<file path="src/rtl/control_pkg.sv">
// Shared definitions for the control pipeline: opcodes, ALU/RAM/writeback
// encodings and the per-stage control bundle carried from EX to WB.
package control_pkg;

   localparam logic [7:0] OP_NOP   = 8'h00;
   localparam logic [7:0] OP_SETHI = 8'h0B;
   localparam logic [7:0] OP_BNE   = 8'h12;
   localparam logic [7:0] OP_CALL  = 8'h40;
   localparam logic [7:0] OP_JMPL  = 8'h81;
   localparam logic [7:0] OP_SUBCC = 8'h86;
   localparam logic [7:0] OP_ADD   = 8'h8A;
   localparam logic [7:0] OP_LD    = 8'hC0;
   localparam logic [7:0] OP_LDUH  = 8'hC2;
   localparam logic [7:0] OP_LDUB  = 8'hC4;
   localparam logic [7:0] OP_ST    = 8'hC8;
   localparam logic [7:0] OP_STB   = 8'hCA;
   localparam logic [7:0] OP_STH   = 8'hCE;

   typedef enum logic [3:0] {
      ALU_ADD   = 4'd0,
      ALU_SUB   = 4'd1,
      ALU_SETHI = 4'd5
   } alu_op_e;

   typedef enum logic [1:0] {
      SIZE_BYTE = 2'b00,
      SIZE_HALF = 2'b01,
      SIZE_WORD = 2'b10
   } ram_size_e;

   typedef enum logic [1:0] {
      WB_ALU  = 2'b00,
      WB_LOAD = 2'b01,
      WB_CALL = 2'b10,
      WB_JMPL = 2'b11
   } wb_sel_e;

   typedef struct packed {
      logic      valid;
      alu_op_e   alu_op;
      logic      alu_src;
      logic      psr_en;
      logic      branch;
      logic      call;
      logic      jmpl;
      logic      target_sel;
      logic      ram_en;
      logic      ram_rw;
      ram_size_e ram_size;
      logic      load;
      logic      rf_le;
      wb_sel_e   wb_sel;
   } stage_ctl_t;

   localparam stage_ctl_t CTL_BUBBLE = '0;

endpackage

</file>
<file path="src/rtl/control_pipe_if.sv">
// Instruction input, pipeline controls and the EX/MEM/WB control bundles.
// The upstream stage presents instr/instr_valid and must hold instr while stall=1.
interface control_pipe_if #(
   parameter int DATA_W = 32,
   parameter int RA_W   = 5
);
   logic [DATA_W-1:0] instr;
   logic              instr_valid;
   logic              LE;
   logic              flush;
   logic              stall;

   logic              ex_valid;
   logic [3:0]        ex_alu_op;
   logic              ex_alu_src;
   logic              ex_psr_en;
   logic              ex_branch;
   logic              ex_call;
   logic              ex_jmpl;
   logic              ex_target_sel;
   logic [DATA_W-1:0] ex_imm;
   logic [RA_W-1:0]   ex_rs1;
   logic [RA_W-1:0]   ex_rs2;
   logic [RA_W-1:0]   ex_rd;

   logic              mem_valid;
   logic              mem_ram_en;
   logic              mem_ram_rw;
   logic [1:0]        mem_ram_size;
   logic              mem_load;
   logic [RA_W-1:0]   mem_rd;

   logic              wb_valid;
   logic              wb_rf_le;
   logic [1:0]        wb_sel;
   logic [RA_W-1:0]   wb_rd;

   logic              illegal_op;

   modport master (
      output instr, instr_valid, LE, flush,
      input  stall,
      input  ex_valid, ex_alu_op, ex_alu_src, ex_psr_en, ex_branch, ex_call,
             ex_jmpl, ex_target_sel, ex_imm, ex_rs1, ex_rs2, ex_rd,
      input  mem_valid, mem_ram_en, mem_ram_rw, mem_ram_size, mem_load, mem_rd,
      input  wb_valid, wb_rf_le, wb_sel, wb_rd,
      input  illegal_op
   );

   modport slave (
      input  instr, instr_valid, LE, flush,
      output stall,
      output ex_valid, ex_alu_op, ex_alu_src, ex_psr_en, ex_branch, ex_call,
             ex_jmpl, ex_target_sel, ex_imm, ex_rs1, ex_rs2, ex_rd,
      output mem_valid, mem_ram_en, mem_ram_rw, mem_ram_size, mem_load, mem_rd,
      output wb_valid, wb_rf_le, wb_sel, wb_rd,
      output illegal_op
   );
endinterface

</file>
<file path="src/rtl/control_decode.sv">
// Combinational ID-stage decoder: opcode in instr[31:24] to a control bundle
// plus immediate and register fields. Unknown or absent instructions give a bubble.
module control_decode
   import control_pkg::*;
#(
   parameter int DATA_W   = 32,
   parameter int RA_W     = 5,
   parameter int LINK_REG = 15
) (
   input  logic [DATA_W-1:0] instr,
   input  logic              instr_valid,
   output stage_ctl_t        ctl,
   output logic [DATA_W-1:0] imm,
   output logic [RA_W-1:0]   rs1,
   output logic [RA_W-1:0]   rs2,
   output logic [RA_W-1:0]   rd,
   output logic              illegal
);

   logic [7:0] opcode;
   logic       known;
   stage_ctl_t raw;

   assign opcode = instr[31:24];

   always_comb begin
      raw   = CTL_BUBBLE;
      known = 1'b1;
      imm   = DATA_W'($signed(instr[15:0]));
      rs1   = RA_W'(instr[23:19]);
      rs2   = RA_W'(instr[18:14]);
      rd    = RA_W'(instr[4:0]);
      unique case (opcode)
         OP_ADD: raw.rf_le = 1'b1;
         OP_SUBCC: begin
            raw.alu_op  = ALU_SUB;
            raw.alu_src = 1'b1;
            raw.psr_en  = 1'b1;
            raw.rf_le   = 1'b1;
         end
         OP_SETHI: begin
            raw.alu_op = ALU_SETHI;
            raw.rf_le  = 1'b1;
            imm        = DATA_W'({instr[21:0], 10'b0});
         end
         OP_LDUB, OP_LDUH, OP_LD: begin
            raw.ram_en   = 1'b1;
            raw.load     = 1'b1;
            raw.rf_le    = 1'b1;
            raw.wb_sel   = WB_LOAD;
            raw.ram_size = (opcode == OP_LDUB) ? SIZE_BYTE :
                           (opcode == OP_LDUH) ? SIZE_HALF : SIZE_WORD;
         end
         OP_STB, OP_STH, OP_ST: begin
            raw.ram_en   = 1'b1;
            raw.ram_rw   = 1'b1;
            raw.ram_size = (opcode == OP_STB) ? SIZE_BYTE :
                           (opcode == OP_STH) ? SIZE_HALF : SIZE_WORD;
         end
         OP_BNE: begin
            raw.branch     = 1'b1;
            raw.target_sel = 1'b1;
         end
         OP_CALL: begin
            raw.call   = 1'b1;
            raw.rf_le  = 1'b1;
            raw.wb_sel = WB_CALL;
            rd         = RA_W'(LINK_REG);
         end
         OP_JMPL: begin
            raw.jmpl   = 1'b1;
            raw.rf_le  = 1'b1;
            raw.wb_sel = WB_JMPL;
         end
         OP_NOP: ;
         default: known = 1'b0;
      endcase
      // r0 is hardwired, so no stage may ever request a write to it.
      if (rd == '0) raw.rf_le = 1'b0;
      raw.valid = 1'b1;
   end

   assign illegal = instr_valid & ~known;
   assign ctl     = (instr_valid & known) ? raw : CTL_BUBBLE;

endmodule

</file>
<file path="src/rtl/control_pipe.sv">
// ID->EX->MEM->WB control pipeline with load-use stall and EX-resolved flush.
// Decode is combinational on the ID instruction; each later stage is a register.
module control_pipe
   import control_pkg::*;
#(
   parameter int DATA_W   = 32,
   parameter int RA_W     = 5,
   parameter int LINK_REG = 15
) (
   input logic         clk,
   input logic         rst,
   control_pipe_if.slave bus
);

   stage_ctl_t        dec_ctl;
   logic [DATA_W-1:0] dec_imm;
   logic [RA_W-1:0]   dec_rs1, dec_rs2, dec_rd;
   logic              dec_illegal;

   stage_ctl_t        ex_q, ex_d, mem_q, mem_d, wb_q, wb_d;
   logic [DATA_W-1:0] ex_imm_q, ex_imm_d;
   logic [RA_W-1:0]   ex_rs1_q, ex_rs1_d, ex_rs2_q, ex_rs2_d, ex_rd_q, ex_rd_d;
   logic [RA_W-1:0]   mem_rd_q, mem_rd_d, wb_rd_q, wb_rd_d;
   logic              illegal_q, illegal_d;
   logic              stall;

   control_decode #(
      .DATA_W   (DATA_W),
      .RA_W     (RA_W),
      .LINK_REG (LINK_REG)
   ) u_decode (
      .instr       (bus.instr),
      .instr_valid (bus.instr_valid),
      .ctl         (dec_ctl),
      .imm         (dec_imm),
      .rs1         (dec_rs1),
      .rs2         (dec_rs2),
      .rd          (dec_rd),
      .illegal     (dec_illegal)
   );

   // Independent of LE so upstream can keep holding instr while frozen.
   assign stall = ex_q.valid & ex_q.load & (ex_rd_q != '0) & dec_ctl.valid &
                  ((ex_rd_q == dec_rs1) | (ex_rd_q == dec_rs2));

   always_comb begin
      ex_d      = ex_q;
      ex_imm_d  = ex_imm_q;
      ex_rs1_d  = ex_rs1_q;
      ex_rs2_d  = ex_rs2_q;
      ex_rd_d   = ex_rd_q;
      mem_d     = mem_q;
      mem_rd_d  = mem_rd_q;
      wb_d      = wb_q;
      wb_rd_d   = wb_rd_q;
      illegal_d = illegal_q | dec_illegal;
      if (bus.LE) begin
         wb_d     = mem_q;
         wb_rd_d  = mem_rd_q;
         mem_d    = ex_q;
         mem_rd_d = ex_rd_q;
         if (bus.flush || stall || !dec_ctl.valid) begin
            ex_d     = CTL_BUBBLE;
            ex_imm_d = '0;
            ex_rs1_d = '0;
            ex_rs2_d = '0;
            ex_rd_d  = '0;
         end else begin
            ex_d     = dec_ctl;
            ex_imm_d = dec_imm;
            ex_rs1_d = dec_rs1;
            ex_rs2_d = dec_rs2;
            ex_rd_d  = dec_rd;
         end
      end
   end

   always_ff @(posedge clk) begin
      if (rst) begin
         ex_q      <= CTL_BUBBLE;
         ex_imm_q  <= '0;
         ex_rs1_q  <= '0;
         ex_rs2_q  <= '0;
         ex_rd_q   <= '0;
         mem_q     <= CTL_BUBBLE;
         mem_rd_q  <= '0;
         wb_q      <= CTL_BUBBLE;
         wb_rd_q   <= '0;
         illegal_q <= 1'b0;
      end else begin
         ex_q      <= ex_d;
         ex_imm_q  <= ex_imm_d;
         ex_rs1_q  <= ex_rs1_d;
         ex_rs2_q  <= ex_rs2_d;
         ex_rd_q   <= ex_rd_d;
         mem_q     <= mem_d;
         mem_rd_q  <= mem_rd_d;
         wb_q      <= wb_d;
         wb_rd_q   <= wb_rd_d;
         illegal_q <= illegal_d;
      end
   end

   assign bus.stall         = stall;
   assign bus.ex_valid      = ex_q.valid;
   assign bus.ex_alu_op     = ex_q.alu_op;
   assign bus.ex_alu_src    = ex_q.alu_src;
   assign bus.ex_psr_en     = ex_q.psr_en;
   assign bus.ex_branch     = ex_q.branch;
   assign bus.ex_call       = ex_q.call;
   assign bus.ex_jmpl       = ex_q.jmpl;
   assign bus.ex_target_sel = ex_q.target_sel;
   assign bus.ex_imm        = ex_imm_q;
   assign bus.ex_rs1        = ex_rs1_q;
   assign bus.ex_rs2        = ex_rs2_q;
   assign bus.ex_rd         = ex_rd_q;
   assign bus.mem_valid     = mem_q.valid;
   assign bus.mem_ram_en    = mem_q.ram_en;
   assign bus.mem_ram_rw    = mem_q.ram_rw;
   assign bus.mem_ram_size  = mem_q.ram_size;
   assign bus.mem_load      = mem_q.load;
   assign bus.mem_rd        = mem_rd_q;
   assign bus.wb_valid      = wb_q.valid;
   assign bus.wb_rf_le      = wb_q.rf_le;
   assign bus.wb_sel        = wb_q.wb_sel;
   assign bus.wb_rd         = wb_rd_q;
   assign bus.illegal_op    = illegal_q;

endmodule

</file>
<file path="src/flat_wrapper.sv">
// flat-port wrapper written by rule: the top's interface ports become plain ports
module control_pipe_flat import control_pkg::*;
#(
   parameter int DATA_W   = 32,
   parameter int RA_W     = 5,
   parameter int LINK_REG = 15
)
  (clk, rst, bus_instr, bus_instr_valid, bus_LE, bus_flush, bus_stall, bus_ex_valid, bus_ex_alu_op, bus_ex_alu_src, bus_ex_psr_en, bus_ex_branch, bus_ex_call, bus_ex_jmpl, bus_ex_target_sel, bus_ex_imm, bus_ex_rs1, bus_ex_rs2, bus_ex_rd, bus_mem_valid, bus_mem_ram_en, bus_mem_ram_rw, bus_mem_ram_size, bus_mem_load, bus_mem_rd, bus_wb_valid, bus_wb_rf_le, bus_wb_sel, bus_wb_rd, bus_illegal_op);
  control_pipe_if #(.DATA_W(DATA_W), .RA_W(RA_W)) bus_i ();
  input logic clk;
  input logic rst;
  input wire logic [$bits(bus_i.instr)-1:0] bus_instr;
  input wire logic [$bits(bus_i.instr_valid)-1:0] bus_instr_valid;
  input wire logic [$bits(bus_i.LE)-1:0] bus_LE;
  input wire logic [$bits(bus_i.flush)-1:0] bus_flush;
  output wire logic [$bits(bus_i.stall)-1:0] bus_stall;
  output wire logic [$bits(bus_i.ex_valid)-1:0] bus_ex_valid;
  output wire logic [$bits(bus_i.ex_alu_op)-1:0] bus_ex_alu_op;
  output wire logic [$bits(bus_i.ex_alu_src)-1:0] bus_ex_alu_src;
  output wire logic [$bits(bus_i.ex_psr_en)-1:0] bus_ex_psr_en;
  output wire logic [$bits(bus_i.ex_branch)-1:0] bus_ex_branch;
  output wire logic [$bits(bus_i.ex_call)-1:0] bus_ex_call;
  output wire logic [$bits(bus_i.ex_jmpl)-1:0] bus_ex_jmpl;
  output wire logic [$bits(bus_i.ex_target_sel)-1:0] bus_ex_target_sel;
  output wire logic [$bits(bus_i.ex_imm)-1:0] bus_ex_imm;
  output wire logic [$bits(bus_i.ex_rs1)-1:0] bus_ex_rs1;
  output wire logic [$bits(bus_i.ex_rs2)-1:0] bus_ex_rs2;
  output wire logic [$bits(bus_i.ex_rd)-1:0] bus_ex_rd;
  output wire logic [$bits(bus_i.mem_valid)-1:0] bus_mem_valid;
  output wire logic [$bits(bus_i.mem_ram_en)-1:0] bus_mem_ram_en;
  output wire logic [$bits(bus_i.mem_ram_rw)-1:0] bus_mem_ram_rw;
  output wire logic [$bits(bus_i.mem_ram_size)-1:0] bus_mem_ram_size;
  output wire logic [$bits(bus_i.mem_load)-1:0] bus_mem_load;
  output wire logic [$bits(bus_i.mem_rd)-1:0] bus_mem_rd;
  output wire logic [$bits(bus_i.wb_valid)-1:0] bus_wb_valid;
  output wire logic [$bits(bus_i.wb_rf_le)-1:0] bus_wb_rf_le;
  output wire logic [$bits(bus_i.wb_sel)-1:0] bus_wb_sel;
  output wire logic [$bits(bus_i.wb_rd)-1:0] bus_wb_rd;
  output wire logic [$bits(bus_i.illegal_op)-1:0] bus_illegal_op;
  assign bus_i.instr = bus_instr;
  assign bus_i.instr_valid = bus_instr_valid;
  assign bus_i.LE = bus_LE;
  assign bus_i.flush = bus_flush;
  assign bus_stall = bus_i.stall;
  assign bus_ex_valid = bus_i.ex_valid;
  assign bus_ex_alu_op = bus_i.ex_alu_op;
  assign bus_ex_alu_src = bus_i.ex_alu_src;
  assign bus_ex_psr_en = bus_i.ex_psr_en;
  assign bus_ex_branch = bus_i.ex_branch;
  assign bus_ex_call = bus_i.ex_call;
  assign bus_ex_jmpl = bus_i.ex_jmpl;
  assign bus_ex_target_sel = bus_i.ex_target_sel;
  assign bus_ex_imm = bus_i.ex_imm;
  assign bus_ex_rs1 = bus_i.ex_rs1;
  assign bus_ex_rs2 = bus_i.ex_rs2;
  assign bus_ex_rd = bus_i.ex_rd;
  assign bus_mem_valid = bus_i.mem_valid;
  assign bus_mem_ram_en = bus_i.mem_ram_en;
  assign bus_mem_ram_rw = bus_i.mem_ram_rw;
  assign bus_mem_ram_size = bus_i.mem_ram_size;
  assign bus_mem_load = bus_i.mem_load;
  assign bus_mem_rd = bus_i.mem_rd;
  assign bus_wb_valid = bus_i.wb_valid;
  assign bus_wb_rf_le = bus_i.wb_rf_le;
  assign bus_wb_sel = bus_i.wb_sel;
  assign bus_wb_rd = bus_i.wb_rd;
  assign bus_illegal_op = bus_i.illegal_op;
  control_pipe #(.DATA_W(DATA_W), .RA_W(RA_W), .LINK_REG(LINK_REG)) u_core (.clk(clk), .rst(rst), .bus(bus_i));
endmodule
</file>
<file path="config.mk">
export PLATFORM = ihp-sg13g2
export DESIGN_NAME = control_pipe_flat
export DESIGN_NICKNAME = d
export VERILOG_FILES = /design/src/rtl/control_pkg.sv /design/src/rtl/control_pipe_if.sv /design/src/rtl/control_decode.sv /design/src/rtl/control_pipe.sv /design/src/flat_wrapper.sv
export SDC_FILE = /design/constraint.sdc
export NUM_CORES = 1
export LEC_CHECK = 0
export BUFFER_PORTS_ARGS = -buffer_cell sg13g2_buf_2
export CAP_MARGIN = 30
export CORE_UTILIZATION = 35
export CTS_CLUSTER_DIAMETER = 80
export DETAILED_ROUTE_END_ITERATION = 8
export HOLD_SLACK_MARGIN = 0.02
export PLACE_DENSITY_LB_ADDON = 0.08
export SLEW_MARGIN = 30
export SYNTH_ARGS = -nofsm -noshare
export SYNTH_HDL_FRONTEND = slang
export SYNTH_SLANG_ARGS = --single-unit
</file>
<file path="constraint.sdc">
create_clock -name clk -period 1.9 [get_ports clk]
set_input_delay 0.38 -clock clk [delete_from_list [all_inputs] [get_ports clk]]
set_output_delay 0.38 -clock clk [all_outputs]
set_load 0.05 [all_outputs]
</file>
=== After elaboration in Yosys (flattened, before gate mapping) ===
Cells that the tools add are included.

* Bitwise operators: 9
* Equality and inequality tests: 14
* Reductions and logical operators: 11
* Muxes and demuxes: 25

{| class="wikitable"
|+ Operator list
! kind !! count
|-
| $eq A8 B8 Y1 const B || 9
|-
| $mux W32 || 2
|-
| $mux W19 || 2
|-
| $mux W5 || 4
|-
| $reduce_or A13 Y1 || 1
|-
| $eq A5 B5 Y1 || 2
|-
| $mux W2 || 5
|-
| $mux W1 || 9
|-
| $eq A8 B4 Y1 const B || 1
|-
| $eq A8 B5 Y1 const B || 1
|-
| $eq A8 B7 Y1 const B || 1
|-
| $logic_not A8 Y1 || 1
|-
| $reduce_or A8 Y1 || 1
|-
| $and A1 B1 Y1 || 6
|-
| $pmux W2 S3 || 1
|-
| $pmux W3 S2 || 1
|-
| $reduce_or A3 Y1 || 2
|-
| $reduce_or A6 Y1 || 1
|-
| $logic_not A5 Y1 || 1
|-
| $reduce_bool A5 Y1 || 1
|-
| $pmux W2 S2 || 1
|-
| $logic_or A1 B1 Y1 || 2
|-
| $or A1 B1 Y1 || 2
|-
| $logic_not A1 Y1 || 1
|-
| $not A1 Y1 || 1
|}

* Word-level logic and storage cells: 90
* Bits in registers: 90
* Output and inout port bits: 80

=== Longest topological paths before layout ===
Gate-level depths: netlist (run 1).

* Depth in word-level cells: 10
* Gate-level depth with buffers: 9
* Gate-level depth less buffers: 6

=== Cells and area by module ===
Synthesis (run 1) repeated with hierarchy kept, for this count alone.

* Cell total of the unflattened synthesis: 529
* Area, all modules: 8201.1 um^2

{| class="wikitable"
|+ By module, submodules not included
! module !! times used !! cells an instance !! area an instance (um^2)
|-
| control_pipe || 1 || 413 || 6992.7
|-
| control_decode || 1 || 116 || 1208.4
|}

=== Worst setup path after synthesis (run 1) ===
Ideal clock, no wire load.

* Path type: input -> output
* From: input bus_instr[28]
* To: output bus_stall
* Data required time: 1520 ps
* Arrival time: 1553 ps
* Cell stages on the path: 5
* Path slack: -33 ps
* Cell sequence: or4_1 buf_1 a21oi_2 nor4_1 nor4_1

* Longest elaborated chain between the ends: 7
* Elaborated cells between the ends (all ways): 19
* Classes of those cells: eq/ne (12); mux (2); bitwise (3); reduce/logical (2)

{| class="wikitable"
|+ RTL lines
! item !! line !! source
|-
| start, declared || flat_wrapper.sv:12 || <nowiki>input wire logic [$bits(bus_i.instr)-1:0] bus_instr;</nowiki>
|-
| $eq A8 B8 Y1 (tied with other cells) || control_decode.sv:33 || <nowiki>unique case (opcode)</nowiki>
|-
| $reduce_or A13 Y1 (no line) (*) || -- ||
|-
| $mux W1 (*) || control_decode.sv:33 ||
|-
| $and A1 B1 Y1 (*) || control_decode.sv:84 || <nowiki>assign ctl = (instr_valid & known) ? raw : CTL_BUBBLE;</nowiki>
|-
| $mux W19 (*) || control_decode.sv:84 ||
|-
| $and A1 B1 Y1 (*) (2 in series) || control_pipe.sv:43 || <nowiki>assign stall = ex_q.valid & ex_q.load & (ex_rd_q != '0) & dec_ctl.valid &</nowiki>
|-
| end, declared || flat_wrapper.sv:16 || <nowiki>output wire logic [$bits(bus_i.stall)-1:0] bus_stall;</nowiki>
|}

Every way passes the cells marked *; elsewhere a longest branch is shown, timed or not.

=== Worst setup path after layout (run 1) ===
* From: input bus_instr[31]
* To: output bus_stall

The elaborated chain is that of the path after synthesis.

==> results of run 1 <==
[logic make-up after synthesis]
kind of cell,after synthesis
other cells,2
compound gates,112
xor+xnor,12
mux,1
buf+inv,61
simple gates,163
flops,85
[metal layers]
metal   part of all wire [%]  up-vias
Metal1                     -     1881
Metal2                    51     1444
Metal3                    48       22
Metal4                  0.66        0
Metal5                     0        -
[sequential cells by signal, indices dropped and copies added (netlist names), 3 cells and up]
signal / count
u_core.bus.ex_imm: 31
u_core.bus.ex_rs2: 5
u_core.bus.wb_rd: 5
u_core.bus.mem_rd: 5
u_core.ex_q: 8
u_core.mem_q: 3
u_core.bus.ex_rs1: 5
u_core.bus.ex_rd: 5
[cells in the final DEF, fill, tap and decap left out, types with 2 or more instances in the layout]
cell type / count
buf_16: 16
nor2_1: 16
nor4_2: 2
dfrbpq_1: 85
and2_1: 2
nor2_2: 2
nand2b_1: 25
o21ai_1: 57
nor2b_1: 4
tiehi: 85
nor2b_2: 2
nand2_1: 83
inv_1: 37
buf_2: 121
or2_1: 2
nor3_1: 6
buf_1: 35
a21o_1: 6
or4_1: 4
nand4_1: 3
nand3_1: 5
nor4_1: 4
xor2_1: 12
a21oi_1: 46
tielo: 2
buf_8: 2
[critical path, delay by kind of cell]
| kind | cells | cell delay, ns |
|---|---|---|
| simple gates | 4 | 0.67 |
| buf+inv | 3 | 0.36 |
[how the worst max path moves through the flow]
stage                              from         to  slack (ns)  cells past startpoint
after floorplan           bus_instr[28]  bus_stall        0.25                      5
after global placement    bus_instr[31]  bus_stall        0.08                      7
after detailed placement  bus_instr[31]  bus_stall        0.07                      7
after CTS                 bus_instr[31]  bus_stall        0.07                      7
after global routing      bus_instr[27]  bus_stall       0.004                      8
final                     bus_instr[31]  bus_stall        0.11                      7
[final cells by class]
class / count / area (um^2)
Clock inverter: 11 / 59.9
Multi-Input combinational cell: 288 / 2630
Clock buffer: 17 / 749
Sequential cell: 85 / 4160
Inverter: 26 / 142
Timing Repair Buffer: 158 / 1390
Fill cell: 1214 / 10300
Tie cell: 87 / 631
[power breakdown]
part	switching, uW	internal, uW
Clock	584	1280
Sequential	2.02	2430
Combinational	110	57.9
[per-stage QoR]
stage / instances / utilization [%] / setup WS (ns) / power [uW] / instance area (um^2)
2_1_floorplan: 521 / - / 0.247 / 2550 / 7900
3_3_place_gp: 644 / 44.5 / 0.0796 / 2620 / 8930
3_5_place_dp: 644 / 44.5 / 0.0708 / 2620 / 8930
4_1_cts: 672 / 48.5 / 0.0667 / 4500 / 9740
5_1_grt: 672 / 48.6 / 0.00435 / 4610 / 9760
6_report: 672 / 48.6 / 0.108 / 4460 / 9760
==> metrics, run 1 <==
outcome finished with violations; Power Dens Cells 457 mW/mm^2; largest fanout on the critical path 6; Yosys warning count 1; Final HPWL DP 12700 um; CP cell instances buf_2 > or4_1 > nor4_2 > nor4_1 > buf_1 > nor4_2 > buf_4; failing checks max-fanout violations; Total Wirelength 15700 um; GRT Total Usage 6.80%; HP Start bus_instr[9]; Compound-Gate Fraction of Synth Area 14.4%; Crit path largest cell delay 0.24 ns; IO buf count 114; initial core utilization 36.2%; H-tree depth 4; GR Util Metal3 11.8%; XOR/XNOR Fraction of Synth Area 2.39%; GRT busiest layer Metal2; r2r endpoint u_core.bus.ex_imm[16]; max-fanout violation count 1; share of layout cells above drive strength 1 22.0%; Slowest cell on crit path or4_1; Root Buffer Master buf_8; simple-gate area share of the yosys netlist 18.7%; Synth Instances 436; clock tree buffer depth 2; slew margin rel. 90.6%; Hold Crit Depth 3; WP data arrival 1.41 ns; Worst Hold End u_core.bus.ex_imm[9]; post-synthesis mux area share 0.249%; DR WL Metal3 7630 um; GPL Wtd Cong 0.525; crit share post-route 94.3%; tap cells 0; Setup Buffers After CTS 0; # hold bufs at CTS 0; via count 3347; n_diodes 0; first drt pass iteration count 4; r2r setup slk 0.37 ns; # clock sinks 85; main combinational cell family by area after synthesis simple AND/OR/NAND/NOR gates; GRT overflow 0; setup_tns 0 ns; worst-skew pair later-pin latency 0.29 ns; Metal2 Routed Length 8000 um; Metal4 wire length 104 um; Final nets 700; Slew @ Worst Pin 0.236 ns; final setup fails 0; critical path class input pin to primary output; via density per instance 4.98; reg2reg start u_core.bus.ex_rd[0]; Hold WS 0.271 ns; worst min path class input pin to register; post-detailed-route count of antenna-violating nets 0; Register-to-Register Path Depth 8; Die Ht 179 um; CTS buffer count 17; post-synthesis sequential element count 85; drt drc 0; Fmax achieved 558 MHz; Seq/Total Area, Yosys 57.2%; Netlist Area Pre-Place 0.00728 mm^2; die area 0.0321 mm^2; CTS tree done; Setup crit end kind primary output; library cells used by synthesis 32; most frequent cell on the critical path nor4_2; CP Launch Type input pin; num rows 37; ranking of synthesized cells by area dfrbpq_1 57%, nand2_1 8.3%, o21ai_1 7.1%; initial drt markers 127; share of the synthesized area in the top cell type 57.2%; Core ar. 0.0201 mm^2; largest net degree at the start of global routing 17; Final Hold Vio Count 0; cell taking the most area after synthesis dfrbpq_1; wire per inst 23.4 um; vias in the first global route 3704; maximum vdd drop 4.19 mV; RSZ-0062 raised after global routing no; syn_area_per_cell 16.7 um^2; shortest period the worst path allows 1.79 ns; LEAKAGE 0.692 uW; Metal4 Use GR 0%; number of I/O pins 117; area delta synth->final 34.2%; max-cap violation count 0; Top FF cell, synth dfrbpq_1; initial antenna violation count 0; count leader, synth dfrbpq_1; DIE WIDTH 179 um; Post-synth top cells 85 x dfrbpq_1, 83 x nand2_1, 57 x o21ai_1, 46 x a21oi_1, 26 x inv_1; CP required 1.52 ns; first-pass GRT wire length 24000 um; Clock Skew 0.00305 ns; clk slew on worst S/H paths 0.03 ns; Metal2 global-route usage 15.8%; post-cts resize count 0; Final Max Tran Viols 0
(Power assumes the default switching activity.)
==> run 2, diff against run 1 <==
--- a/config.mk
+++ b/config.mk
@@ -5,13 +5,12 @@
 export SDC_FILE = /design/constraint.sdc
 export NUM_CORES = 1
 export LEC_CHECK = 0
-export BUFFER_PORTS_ARGS = -buffer_cell sg13g2_buf_2
 export CAP_MARGIN = 30
 export CORE_UTILIZATION = 35
 export CTS_CLUSTER_DIAMETER = 80
 export DETAILED_ROUTE_END_ITERATION = 8
+export DONT_BUFFER_PORTS = 1
 export HOLD_SLACK_MARGIN = 0.02
-export PLACE_DENSITY_LB_ADDON = 0.08
 export SLEW_MARGIN = 30
 export SYNTH_ARGS = -nofsm -noshare
 export SYNTH_HDL_FRONTEND = slang
==> metrics, run 2 (same netlist as run 1, synthesis figures left out) <==
outcome finished with violations; failing checks max-fanout violations; CP Launch Type input pin; Setup Buffers After CTS 0 (unchanged); number of I/O pins 117 (unchanged); Fmax achieved 587 MHz (+5.1%); wire per inst 27.6 um (+18%); first-pass GRT wire length 22600 um (-6.0%); initial drt markers 204 (+61%); GRT overflow 0 (unchanged); GRT Total Usage 6.44% (-0.36 points); setup_tns 0 ns (unchanged); Filler Cells Inserted 1221 (+0.58%); CP required 1.52 ns (about the same); most frequent cells in the layout 85 x dfrbpq_1, 85 x tiehi, 83 x nand2_1; Total Wirelength 15100 um (-3.7%); # hold bufs at CTS 0 (unchanged); shortest period the worst path allows 1.70 ns (-0.0873 ns); Final Util 43.0% (-5.6 points); first drt pass iteration count 4 (unchanged); DIE WIDTH 179 um (unchanged); Final HPWL DP 12300 um (-3.0%); max reg flops 31 (unchanged); vias in the first global route 3188 (-14%); placed insts 521 (-19%); Core ar. 0.0201 mm^2 (unchanged); Setup crit end kind primary output; Area after DPL 0.00783 mm^2 (-12%); DR WL Metal3 7310 um (-4.2%); max-fanout violation count 1 (unchanged); IO buf count 0 (-100%); largest net degree at the start of global routing 49 (+32); GPL Wtd Cong 0.547 (+4.1%); initial core utilization 36.2% (unchanged); critical path class input pin to primary output; drt drc 0 (unchanged); CTS tree done; crit share post-route 89.7% (-4.6 points); final setup fails 0 (unchanged); n_diodes 0 (unchanged); initial antenna violation count 0 (unchanged); Clock Skew 0.00458 ns (+0.00153 ns); slew margin rel. 81.5% (-9.0 points); Final Max Tran Viols 0 (unchanged); worst min path class input pin to register; worst-skew pair later-pin latency 0.29 ns (about the same); die area 0.0321 mm^2 (unchanged); via count 3081 (-7.9%); maximum vdd drop 7.70 mV (+84%); Metal2 Routed Length 7510 um (-6.1%); Final Hold Vio Count 0 (unchanged); share of layout cells above drive strength 1 5.65% (-16 points); post-cts resize count 0 (unchanged); Slew @ Worst Pin 0.463 ns (+0.227 ns); tap cells 0 (unchanged); # clock sinks 85 (unchanged); Power Dens Cells 509 mW/mm^2 (+11%); WP data arrival 1.32 ns (-0.09 ns); area delta synth->final 18.8%; max-cap violation count 0 (unchanged); Root Buffer Master buf_8; RSZ-0062 raised after global routing no; clk slew on worst S/H paths 0.03 ns (about the same); Post-Layout Cell Count 549 (-18%); clock tree buffer depth 2 (unchanged); via density per instance 5.61 (+13%); CTS buffer count 17 (unchanged); post-detailed-route count of antenna-violating nets 0 (unchanged); LEAKAGE 0.754 uW (+8.9%); Final nets 577 (-18%); largest fanout on the critical path 3 (-3); Die Ht 179 um (unchanged); Metal4 wire length 317 um (+200%); post-route cell area 0.00864 mm^2 (-11%); H-tree depth 4 (unchanged); num rows 37 (unchanged)
-- run 2: cell count changes in the layout (fill, tap and decap cells not counted), sizes merged --
| cell | before | now |
|---|---|---|
| buf | 175 | 52 |
-- run 2: report_power, final --
group / internal, uW / switching (uW) / total [uW]
Combinational: 35.0 / 68.3 / 103
Sequential: 2430 / 9.70 / 2440
Clock: 1280 / 576 / 1850
-- run 2: layer usage --
layer	GRT usage, %	part of all wire [%]	vias to the layer above
Metal1	-	-	1633
Metal2	14.9	50	1376
Metal3	11.1	48	70
Metal5	0	0.059	-
Metal4	0.140	2.1	2
-- run 2: path summary, 6_finish.rpt --
check	cells after the start	slack [ns]	start	to
worst max register to register	7	0.33	u_core.bus.ex_rd[0]	u_core.bus.ex_imm[9]
worst min register to register	2	0.29	u_core.ex_q[1]	u_core.ex_q[1]
worst min-delay path	1	0.14	rst	u_core.bus.mem_ram_size[1]
worst max-delay path	5	0.20	bus_instr[29]	bus_stall
-- run 2: worst max-delay path, stage by stage --
cell	delay [ns]
or4_1	0.21
nor4_1	0.22
nor4_1	0.17
nor4_2	0.16
buf_2	0.19
-- run 2: area by class of cell --
cell class                 count  area [um^2]  area share, %
sequential                    85         4160           48.2
multi-input combinational    288         2610           30.2
clock buffer                  17          749           8.67
tie                           87          631           7.31
timing repair buffer          35          283           3.28
inverter                      26          142           1.64
clock inverter                11         59.9          0.693
-- run 2: metrics by stage --
step | hold WS [ns] | power (uW) | worst slack, ns
floorplan | 0.260 | 2550 | 0.247
finish | 0.138 | 4390 | 0.195
detailed placement | 0.282 | 2560 | 0.185
CTS | 0.126 | 4430 | 0.184
global route | 0.127 | 4510 | 0.121
global placement | 0.276 | 2560 | 0.213
==> run 3, diff against run 2 <==
==> constraint.sdc (replaced) <==
create_clock -name clk -period 2 [get_ports clk]
set_input_delay 0.4 -clock clk [delete_from_list [all_inputs] [get_ports clk]]
set_output_delay 0.4 -clock clk [all_outputs]
set_load 0.05 [all_outputs]
==> metrics, run 3 (same netlist as run 1, synthesis figures left out) <==
Die Ht 179 um (unchanged); max-fanout violation count 1 (unchanged); vias in the first global route 3148 (-1.3%); die area 0.0321 mm^2 (unchanged); Setup crit end kind primary output; LEAKAGE 0.756 uW (+0.30%); # hold bufs at CTS 0 (unchanged); CP required 1.60 ns (+0.08 ns); Final HPWL DP 12300 um (-0.26%); Final Max Tran Viols 0 (unchanged); tap cells 0 (unchanged); slew margin rel. 82.3% (+0.76 points); CP bufs+invs 1 (unchanged); initial core utilization 36.2% (unchanged); Slowest cell on crit path or4_1; Metal4 Use GR 0.168% (+0.028 points); CTS buffer count 17 (unchanged); post-cts resize count 0 (unchanged); WP data arrival 1.41 ns (+0.09 ns); setup_tns 0 ns (unchanged); crit share post-route 90.7%; clk slew on worst S/H paths 0.03 ns (about the same); Slew @ Worst Pin 0.444 ns (-0.0189 ns); Total Wirelength 15100 um (-0.28%); CP Launch Type input pin; H-tree depth 4 (unchanged); first drt pass iteration count 4 (unchanged); Metal2 global-route usage 15.0% (+0.13 points); critical path class input pin to primary output; failing checks max-fanout violations; largest fanout on the critical path 3 (unchanged); Setup Buffers After CTS 0 (unchanged); most frequent cell on the critical path nor4_1; Crit path largest cell delay 0.22 ns (about the same); drt drc 0 (unchanged); shortest period the worst path allows 1.81 ns; GPL Wtd Cong 0.537 (-1.7%); final setup fails 0 (unchanged); worst min path class input pin to register; CTS tree done; worst-skew pair later-pin latency 0.30 ns (about the same); GRT overflow 0 (unchanged); Clock Skew 0.00607 ns (+0.00149 ns); Power Dens Cells 484 mW/mm^2 (-4.9%); Final Power 4180 uW (-4.9%); max reg flops 31 (unchanged); via count 3060 (-0.68%); Core ar. 0.0201 mm^2 (unchanged); GR Util Metal3 11.0% (-0.022 points); family with the most delay on the worst path simple AND/OR/NAND/NOR gates; num rows 37 (unchanged); first-pass GRT wire length 22500 um (-0.13%); DIE WIDTH 179 um (unchanged); via density per instance 5.55 (-1.0%); RSZ-0062 raised after global routing no; post-detailed-route count of antenna-violating nets 0 (unchanged); GRT busiest layer Metal2; initial antenna violation count 0 (unchanged); most frequent cells in the layout 85 x dfrbpq_1, 85 x tiehi, 83 x nand2_1; largest net degree at the start of global routing 49 (unchanged); GRT Total Usage 6.46% (+0.028 points); wire per inst 27.4 um (-0.64%); Final Hold Vio Count 0 (unchanged); clock tree buffer depth 2 (unchanged); Fmax achieved 551 MHz; maximum vdd drop 7.03 mV (-8.7%); area delta synth->final 18.8% (unchanged); Filler Cells Inserted 1218 (-0.25%); IO buf count 0 (unchanged); outcome finished with violations; CP cell instances or4_1 > nor4_1 > nor4_1 > nor4_1 > buf_2; n_diodes 0 (unchanged); Final nets 579 (+0.35%); initial drt markers 133 (-35%); Final Util 43.0% (unchanged); max-cap violation count 0 (unchanged); number of I/O pins 117 (unchanged); # clock sinks 85 (unchanged); Root Buffer Master buf_8; share of layout cells above drive strength 1 5.08% (-0.56 points)
## run 3: path summary, 6_finish.rpt
check	start	end	slack [ns]	cells after the start
worst max-delay path	bus_instr[29]	bus_stall	0.19	5
worst min-delay path	rst	u_core.bus.mem_ram_size[0]	0.16	1
worst max register to register	u_core.bus.ex_rd[0]	u_core.bus.ex_imm[10]	0.37	7
worst min register to register	u_core.ex_q[0]	u_core.ex_q[0]	0.29	2
## run 3: area by class of cell
cell class / count / area (um^2) / share of cell area [%]
clock buffer: 17 / 749 / 8.67
clock inverter: 11 / 59.9 / 0.693
inverter: 26 / 142 / 1.64
multi-input combinational: 288 / 2600 / 30.1
sequential: 85 / 4160 / 48.2
tie: 87 / 631 / 7.31
timing repair buffer: 37 / 294 / 3.40
## run 3: through the flow
| step | hold WS (ns) | setup WS [ns] | instance area (um^2) | instances |
|---|---|---|---|---|
| 2_1_floorplan | 0.260 | 0.0271 | 7890 | 521 |
| 3_3_place_gp | 0.277 | 0.270 | 7830 | 523 |
| 3_5_place_dp | 0.283 | 0.194 | 7830 | 523 |
| 4_1_cts | 0.141 | 0.190 | 8640 | 551 |
| 5_1_grt | 0.139 | 0.139 | 8640 | 551 |
| 6_report | 0.157 | 0.186 | 8640 | 551 |
## run 3: layer usage
layer	up-vias	routed length, um
Metal1	1636	-
Metal3	55	7270
Metal4	0	299
Metal5	-	0
Metal2	1369	7520
## run 3: worst reg2reg max path: stages (launching register included)
cell	delay, ns
dfrbpq_1	0.22
buf_1	0.29
o21ai_1	0.15
o21ai_1	0.29
nand2b_2	0.24
buf_8	0.11
buf_2	0.13
o21ai_1	0.09
## run 3: power breakdown
part	switching (uW)	internal, uW
clock network	553	1210
logic	64.2	32.0
registers	9.02	2310
